--- src/rtl/lsu_pkg.sv ---
// Shared definitions for the load/store unit.
//   state_t     : FSM state encoding (IDLE, BUS, RESP)
//   F3_*        : RV32 load/store funct3 encodings accepted by the unit
//   TMO_DEFAULT : default bus-hang watchdog limit, in HLT cycles
package lsu_pkg;

  typedef enum logic [1:0] {
    IDLE = 2'd0,
    BUS  = 2'd1,
    RESP = 2'd2
  } state_t;

  localparam logic [2:0] F3_B  = 3'b000;
  localparam logic [2:0] F3_H  = 3'b001;
  localparam logic [2:0] F3_W  = 3'b010;
  localparam logic [2:0] F3_BU = 3'b100;
  localparam logic [2:0] F3_HU = 3'b101;

  localparam int unsigned TMO_DEFAULT = 15;

endpackage

--- src/rtl/lsu_align.sv ---
// Combinational lane logic for the load/store unit.
//   fn3       in  3 : funct3 of the access
//   ofs       in  2 : byte offset within the word (addr[1:0])
//   wr        in  1 : 1 = store, 0 = load
//   wdata     in 32 : store data from the core (low bits used)
//   rdata     in 32 : word read from the bus
//   be        out 4 : byte enables for the access
//   lane_data out 32: store data replicated across all byte lanes
//   load_data out 32: selected and sign/zero-extended load result
//   illegal   out 1 : bad funct3, unsigned store or misaligned H/W
module lsu_align
  import lsu_pkg::*;
(
  input  logic [2:0]  fn3,
  input  logic [1:0]  ofs,
  input  logic        wr,
  input  logic [31:0] wdata,
  input  logic [31:0] rdata,
  output logic [3:0]  be,
  output logic [31:0] lane_data,
  output logic [31:0] load_data,
  output logic        illegal
);

  logic [31:0] shifted;

  always_comb begin
    be        = '0;
    lane_data = wdata;
    illegal   = 1'b0;
    case (fn3)
      F3_B, F3_BU: begin
        be        = 4'b0001 << ofs;
        lane_data = {4{wdata[7:0]}};
      end
      F3_H, F3_HU: begin
        be        = ofs[1] ? 4'b1100 : 4'b0011;
        lane_data = {2{wdata[15:0]}};
        illegal   = ofs[0];
      end
      F3_W: begin
        be      = '1;
        illegal = (ofs != 2'b00);
      end
      default: illegal = 1'b1;
    endcase
    // Unsigned variants exist only for loads.
    if (wr && (fn3 == F3_BU || fn3 == F3_HU)) illegal = 1'b1;
  end

  assign shifted = rdata >> {ofs, 3'b000};

  always_comb begin
    case (fn3)
      F3_B:    load_data = {{24{shifted[7]}}, shifted[7:0]};
      F3_H:    load_data = {{16{shifted[15]}}, shifted[15:0]};
      F3_BU:   load_data = {24'h0, shifted[7:0]};
      F3_HU:   load_data = {16'h0, shifted[15:0]};
      default: load_data = rdata;
    endcase
  end

endmodule

--- src/rtl/lsu.sv ---
// Load/store unit: single-outstanding RV32 load/store initiator on the
// unified memory data port.
//   CLK, RES            : clock (rising edge), async active-high reset
//   REQ_VLD/REQ_RDY     : core request handshake
//   REQ_WR, REQ_FN3     : store flag and RV32 funct3
//   REQ_ADDR, REQ_DATA  : byte address and store data
//   RSP_VLD             : one-cycle response pulse
//   RSP_DATA, RSP_ERR   : registered load result / error flag
//   DADDR, DATAO, DATAI : word-aligned bus address, write data, read data
//   WR, RD, BE          : bus strobes and byte enables (active in BUS only)
//   HLT                 : memory wait request
// TMO sets how many consecutive HLT cycles are tolerated before abort.
module lsu
  import lsu_pkg::*;
#(
  parameter int unsigned TMO = TMO_DEFAULT
)
(
  input  logic        CLK,
  input  logic        RES,
  input  logic        REQ_VLD,
  output logic        REQ_RDY,
  input  logic        REQ_WR,
  input  logic [2:0]  REQ_FN3,
  input  logic [31:0] REQ_ADDR,
  input  logic [31:0] REQ_DATA,
  output logic        RSP_VLD,
  output logic [31:0] RSP_DATA,
  output logic        RSP_ERR,
  output logic [31:0] DADDR,
  output logic [31:0] DATAO,
  input  logic [31:0] DATAI,
  output logic        WR,
  output logic        RD,
  output logic [3:0]  BE,
  input  logic        HLT
);

  localparam logic [3:0] WDOG_LAST = 4'(TMO - 1);

  state_t      state;
  logic        up;
  logic [2:0]  fn3_q;
  logic [1:0]  ofs_q;
  logic        wr_q;
  logic [3:0]  wdog;

  logic        idle;
  logic        in_bus;
  logic        xfer;
  logic [2:0]  a_fn3;
  logic [1:0]  a_ofs;
  logic        a_wr;
  logic [3:0]  a_be;
  logic [31:0] a_lane;
  logic [31:0] a_load;
  logic        a_illegal;

  assign idle   = (state == IDLE);
  assign in_bus = (state == BUS);

  // One aligner serves both phases: in IDLE it classifies the incoming
  // request, afterwards it works from the latched fields.
  assign a_fn3 = idle ? REQ_FN3       : fn3_q;
  assign a_ofs = idle ? REQ_ADDR[1:0] : ofs_q;
  assign a_wr  = idle ? REQ_WR        : wr_q;

  lsu_align u_align (
    .fn3       (a_fn3),
    .ofs       (a_ofs),
    .wr        (a_wr),
    .wdata     (REQ_DATA),
    .rdata     (DATAI),
    .be        (a_be),
    .lane_data (a_lane),
    .load_data (a_load),
    .illegal   (a_illegal)
  );

  // 'up' keeps REQ_RDY low while reset is held without using RES as data.
  assign REQ_RDY = idle && up;
  assign xfer    = REQ_VLD && REQ_RDY;
  assign RSP_VLD = (state == RESP);

  // Strobes decode from state so an async reset drops them immediately.
  assign RD = in_bus && !wr_q;
  assign WR = in_bus && wr_q;
  assign BE = in_bus ? a_be : '0;

  always_ff @(posedge CLK or posedge RES) begin
    if (RES) begin
      state    <= IDLE;
      up       <= 1'b0;
      fn3_q    <= '0;
      ofs_q    <= '0;
      wr_q     <= 1'b0;
      wdog     <= '0;
      DADDR    <= '0;
      DATAO    <= '0;
      RSP_DATA <= '0;
      RSP_ERR  <= 1'b0;
    end else begin
      up <= 1'b1;
      case (state)
        IDLE: begin
          if (xfer) begin
            if (a_illegal) begin
              RSP_ERR  <= 1'b1;
              RSP_DATA <= '0;
              state    <= RESP;
            end else begin
              fn3_q <= REQ_FN3;
              ofs_q <= REQ_ADDR[1:0];
              wr_q  <= REQ_WR;
              wdog  <= '0;
              DADDR <= {REQ_ADDR[31:2], 2'b00};
              if (REQ_WR) DATAO <= a_lane;
              state <= BUS;
            end
          end
        end
        BUS: begin
          if (!HLT) begin
            RSP_ERR  <= 1'b0;
            RSP_DATA <= wr_q ? '0 : a_load;
            state    <= RESP;
          end else if (wdog == WDOG_LAST) begin
            RSP_ERR  <= 1'b1;
            RSP_DATA <= '0;
            state    <= RESP;
          end else begin
            wdog <= wdog + 4'd1;
          end
        end
        RESP:    state <= IDLE;
        default: state <= IDLE;
      endcase
    end
  end

endmodule

--- config.mk ---
export PLATFORM = ihp-sg13g2
export DESIGN_NAME = lsu
export DESIGN_NICKNAME = d
export VERILOG_FILES = /design/src/rtl/lsu_pkg.sv /design/src/rtl/lsu_align.sv /design/src/rtl/lsu.sv
export SDC_FILE = /design/constraint.sdc
export NUM_CORES = 1
export LEC_CHECK = 0
export BUFFER_PORTS_ARGS = -buffer_cell sg13g2_buf_1
export CORE_MARGIN = 20
export CORE_UTILIZATION = 50
export CTS_BUF_LIST = sg13g2_buf_2 sg13g2_buf_4 sg13g2_buf_8
export DETAILED_ROUTE_END_ITERATION = 10
export GPL_TIMING_DRIVEN = 1
export PLACE_DENSITY = 0.81
export RECOVER_POWER = 25
export SYNTH_ARGS = -nofsm -noshare
export SYNTH_HDL_FRONTEND = slang
export SYNTH_SLANG_ARGS = --single-unit
export TNS_END_PERCENT = 10
--- constraint.sdc ---
create_clock -name CLK -period 3 [get_ports CLK]
set_clock_uncertainty 0.15 [all_clocks]
set_input_delay 0.6 -clock CLK [delete_from_list [all_inputs] [get_ports CLK]]
set_output_delay 0.6 -clock CLK [all_outputs]
set_load 0.01 [all_outputs]
==> reports/metrics.yaml, run 1 <==
floorplan:
  rows: 36
  start_util: 0.521
  n_tap_cell: 0
  boundaryPins: 209
  core_area_mm2: 0.0191
  dieHeight_um: 181
  die_x_um: 181
  die-area_mm2: 0.0328
finish:
  final_area_mm2: 0.0119
  fin_nets: 863
  final_core_util: 0.622
  drive_gt1_frac: 0.0276
  fillers: 974
  area_delta_synth_final_pct: 19.4
  multiInputGateArea_mm2: 0.00421
  regArea_mm2: 0.00529
  mostFrequentLayoutCell: "buf_1"
  final_cell_mix: "263 x buf_1, 108 x dfrbpq_1, 93 x mux2_1, 50 x nand2_1, 50 x o21ai_1"
  n_antenna_cell: 0
global_route:
  antenna_found_initial: 0
  grt_pass1_wl_um: 36300
  grt_max_degree: 17
  grt_pass1_vias: 5038
  grt_usage: 0.0982
  grt-ovfl-total: 0
hold_path:
  hold_class: "flop to flop"
  hold_start: "DATAO[31]"
clocking:
  postCtsSetupBuffers: 0
  cts.clk_slew.worst_paths_ps: 30
  cts-hold-fix-buffers: 0
  cts_resized: 0
  cts_max_path_buffers: 2
  clk_latency_ps: 230
  cts_sinks: 108
  cts_max_level: 4
  tritoncts: "done"
  cts_buffers: 17
  cts_root_buf: "buf_8"
sta:
  holdWs_ps: 138
  min_period_ps: 2480
  final_max_slew_viol_count: 0
  finalCritPeriodShare: 0.828
  hold_viol: 0
  slew_headroom: 0.864
  setup_tns_ps: 0
  rsz0062_at_grt: "no"
  max_clock_freq_mhz: 403
  worst_slew_pin_slew_ps: 340
  drv_fanout: 1
  setup_violations: 0
logic_synthesis:
  yosys.cell_types.count: 33
  yosys.area.top_type: "dfrbpq_1"
  synth_area_mm2: 0.00996
  ys_seq_elements: 108
  seq_area_frac_synth: 0.531
  synth_top_area_frac: 0.531
  yosysWarnings: 1
  synth_area_leaders: "dfrbpq_1 53%, mux2_1 17%, o21ai_1 4.6%, nand2_1 3.6%, a21o_1 2.9%"
  syn_inst: 519
  yosys_most_used_dff: "dfrbpq_1"
  avgSynthCellArea_um2: 19.2
power:
  p_total_mw: 5.52
  p_leak_nw: 524
  peakVddDrop_mv: 3.55
  powerDensity_mw_per_mm2: 464
drt:
  via_per_inst: 6.28
  avgRoutedWirePerCell_um: 31.5
  ant_nets: 0
  drcViolationCount: 0
  drt_wl_total_um: 24000
  num_vias: 4782
  first_pass_iters: 5
  drt_iter0_drc: 363
job:
  maxCapViolations: 0
setup_path:
  worstReg2RegStart: "state[0]"
  setup.worst_path.start_class: "flop"
  startpoint: "state[0]"
  crit_path_max_fanout: 8
  required_ps: 2250
  worstPathArrival_ps: 1730
  end_kind: "output pin"
  critical_path_class: "flop to output pin"
place:
  hpwlAfterDp_um: 20100
  gp_congestion: 0.610
  placed_area_mm2: 0.0115
  port-buffer-count: 206
run_status:
  outcome: "finished, violations left"
  violations: "fanout limit"
## cell type report
type | count | share of cell area
tie | 3 | 0.00183
multi-input combinational | 358 | 0.354
inverter | 7 | 0.00320
clock inverter | 4 | 0.00183
clock buffer | 17 | 0.0337
sequential | 108 | 0.445
timing repair buffer | 264 | 0.161
## worst max-delay path, stage by stage (launching register included)
cell	delay [ps]
dfrbpq_1	190
buf_1	150
nor2_1	280
mux2_1	310
buf_1	200
nand3_1	100
a21oi_1	140
buf_1	130
## path summary, 6_finish.rpt
path                       slack [ps]  cells past startpoint           end
setup reg to reg                  590                     10  RSP_DATA[24]
setup / recovery                  520                      7         BE[2]
hold / removal                    140                      2     DATAO[31]
hold reg to reg                   140                      2     DATAO[31]
min in group asynchronous         540                      2     DADDR[18]
max in group asynchronous        1410                      5     DATAO[18]
## sequential cells by signal (all words and copies together), names as in the netlist
name	flops
DADDR	30
DATAO	32
RSP_DATA	32
RSP_ERR	1
fn3_q	3
ofs_q	2
state	2
up	1
wdog	4
wr_q	1
## routing by layer
metal,part of all wire,routed length [um],up-vias,global-route usage
Metal1,-,-,2396,-
Metal5,0.0020,48,-,0
Metal3,0.44,10700,215,0.152
Metal4,0.052,1240,14,0.00382
Metal2,0.50,12100,2157,0.249
## report_power, final
group          internal (mW)  total, mW  switching (mW)
registers               2.81       3.05           0.236
logic                  0.798       1.72           0.923
clock network          0.417      0.756           0.339
total                   4.02       5.52            1.50
## metrics by stage
stage,instances,setup slack [ps]
finish,761,517
global route,761,363
CTS,761,525
detailed placement,740,597
global placement,740,681
floorplan,520,187
## logic make-up after synthesis
kind of cell,Yosys count,synth area share
AOI/OAI and AO/OA,115,0.118
other,2,0.00146
buffers and inverters,51,0.0455
DFF,108,0.531
xor gates and xnor gates,3,0.00437
and+or+nand+nor,146,0.126
muxes,94,0.173
## Yosys cell counts (all sizes together) (2+ instances only)
| cell type | count |
|---|---|
| dfrbpq | 108 |
| mux2 | 93 |
| nand2 | 50 |
| o21ai | 50 |
| buf | 44 |
| nand3 | 32 |
| a21oi | 25 |
| a21o | 23 |
| and2 | 17 |
| a22oi | 14 |
| nor2 | 11 |
| nor2b | 11 |
| or2 | 9 |
| inv | 7 |
| nor4 | 4 |
| a221oi | 3 |
| nand2b | 3 |
| nand4 | 3 |
| and3 | 2 |
| xnor2 | 2 |
Power figures use the tool's default switching activity.
==> run 2, diff against run 1 <==
--- a/config.mk
+++ b/config.mk
@@ -7,11 +7,11 @@
 export LEC_CHECK = 0
 export BUFFER_PORTS_ARGS = -buffer_cell sg13g2_buf_1
 export CORE_MARGIN = 20
-export CORE_UTILIZATION = 50
+export CORE_UTILIZATION = 47
 export CTS_BUF_LIST = sg13g2_buf_2 sg13g2_buf_4 sg13g2_buf_8
 export DETAILED_ROUTE_END_ITERATION = 10
 export GPL_TIMING_DRIVEN = 1
-export PLACE_DENSITY = 0.81
+export PLACE_DENSITY = 0.8
 export RECOVER_POWER = 25
 export SYNTH_ARGS = -nofsm -noshare
 export SYNTH_HDL_FRONTEND = slang
==> constraint.sdc (replaced) <==
create_clock -name CLK -period 2.2 [get_ports CLK]
set_clock_uncertainty 0.15 [all_clocks]
set_input_delay 0.44 -clock CLK [delete_from_list [all_inputs] [get_ports CLK]]
set_output_delay 0.44 -clock CLK [all_outputs]
set_load 0.01 [all_outputs]
==> run 2 against run 1 <==
Compared with the run above: the flow still finishes with violations (fanout limit); critical endpoint is now BE[3]; critical path type unchanged; worst hold slack worse by 1.1 ps; setup slack lost 350 ps; sequential cell count is the same; design area rose by 1.1%; largest power group unchanged.
==> reports/metrics.yaml, run 2 (same netlist as run 1, synthesis figures left out) <==
sta:
  setup_tns_ps: 0
  final_max_slew_viol_count: 0
  rsz0062_at_grt: "no"
  slew_headroom: 0.813
  drv_fanout: 1
  max_clock_freq_mhz: 491
  setup_violations: 0
  holdWs_ps: 137
  min_period_ps: 2040
  worst_slew_pin_slew_ps: 469
  finalCritPeriodShare: 0.926
  hold_viol: 0
drt:
  metal4WireLength_um: 890
  drt_wl_total_um: 24200
  drt_iter0_drc: 316
  first_pass_iters: 5
  avgRoutedWirePerCell_um: 31.3
  drt-metal2-wl_um: 12500
  ant_nets: 0
  route.metal3.wl_um: 10800
  via_per_inst: 6.10
  num_vias: 4712
  drcViolationCount: 0
setup_path:
  path_delay_family: "simple AND/OR/NAND/NOR gates"
  worst_path_most_repeated_cell: "buf_1"
  worstReg2RegStart: "state[1]"
  worst_path_max_delay_cell: "mux2_1"
  worstPathArrival_ps: 1450
  critPathMaxStageDelay_ps: 240
  end_kind: "output pin"
  required_ps: 1610
  reg2reg_setup_slack_ps: 170
  crit_path_max_fanout: 8
  cp_num_buf_inv: 2
  cp_cell_sequence: "buf_1 > or2_1 > mux2_1 > nand2b_1 > nand3_1 > a21oi_1 > buf_1"
  reg2reg_to: "RSP_DATA[31]"
  reg2reg_depth: 10
  critical_path_class: "flop to output pin"
  setup.worst_path.start_class: "flop"
floorplan:
  die_x_um: 186
  dieHeight_um: 186
  rows: 37
  die-area_mm2: 0.0344
  start_util: 0.490
  n_tap_cell: 0
  core_area_mm2: 0.0203
  boundaryPins: 209
global_route:
  grt_pass1_wl_um: 36100
  grt-ovfl-total: 0
  grt_max_degree: 17
  antenna_found_initial: 0
  grt_usage: 0.0941
  grt_pass1_vias: 4943
finish:
  area_delta_synth_final_pct: 20.6
  regArea_mm2: 0.00529
  top_regs: "DATAO x32, RSP_DATA x32, DADDR x30"
  drive_gt1_frac: 0.0363
  multiInputGateArea_mm2: 0.00421
  mostFrequentLayoutCell: "buf_1"
  fin_nets: 874
  final_cell_mix: "268 x buf_1, 108 x dfrbpq_1, 93 x mux2_1, 50 x nand2_1, 50 x o21ai_1"
  final_core_util: 0.591
  fillers: 1074
  n_antenna_cell: 0
  instances_no_fill: 772
job:
  maxCapViolations: 0
run_status:
  violations: "fanout limit"
  outcome: "finished, violations left"
place:
  port-buffer-count: 206
  gp_congestion: 0.580
  placed_cells: 751
  hpwlAfterDp_um: 20200
clocking:
  clk_latency_ps: 230
  cts_sinks: 108
  cts_buffers: 17
  cts_max_level: 4
  cts.clk_slew.worst_paths_ps: 30
  cts_root_buf: "buf_8"
  tritoncts: "done"
  cts_max_path_buffers: 2
hold_path:
  hold_class: "flop to flop"
  hold_start: "DATAO[30]"
  hold-path-endpoint: "DATAO[30]"
  hold_path_depth: 2
power:
  powerDensity_mw_per_mm2: 630
  peakVddDrop_mv: 10.8
  p_leak_nw: 590
==> run 2: through the flow <==
| step | instance area [um2] | power, mW | setup slack, ps |
|---|---|---|---|
| after floorplan | 9970 | 5.69 | 457 |
| final | 12000 | 7.57 | 163 |
| after detailed placement | 11600 | 6.60 | 122 |
| after global placement | 11600 | 6.49 | 222 |
| after CTS | 12000 | 7.64 | 12.7 |
| after global routing | 12000 | 7.98 | 13.8 |
==> run 2: how the worst max path moves through the flow <==
stage / start / to / slack (ps) / depth (start not counted)
after floorplan: RES / DADDR[10] / 460 / 1
after global placement: state[0] / RSP_DATA[16] / 220 / 7
after detailed placement: REQ_FN3[0] / RSP_DATA[31] / 120 / 9
after CTS: state[0] / BE[3] / 10 / 7
after global routing: state[0] / BE[3] / 10 / 7
final: state[1] / BE[3] / 160 / 7
==> run 2: layout make-up <==
cell class	instances	share of cell area
flip-flops and latches	108	0.440
tie cells	3	0.00181
repair buffers	275	0.170
clock buffers	17	0.0334
clock inverters	4	0.00181
multi-input cells	358	0.350
inverters	7	0.00317
==> run 2: metal layers <==
layer	up-vias	GRT usage	part of all wire
Metal5	-	0	0
Metal1	2410	-	-
Metal4	0	0	0.037
Metal3	150	0.147	0.45
Metal2	2152	0.240	0.52
==> run 2: power by group <==
part | switching (mW) | internal (mW)
clock | 0.460 | 0.569
combinational | 1.27 | 1.12
sequential | 0.321 | 3.83
total | 2.05 | 5.52
==> run 2: worst reg2reg max path, delay by kind of cell (launching register included) <==
family / cells / stage delay, ps
compound gates: 2 / 220
buf+inv: 4 / 750
flops: 1 / 190
simple gates: 4 / 590
==> run 2: repair_timing <==
item,CTS,global route
hold buffers,0,0
resized for setup,0,1
setup buffers,0,0
endpoints found under the setup margin,0,2
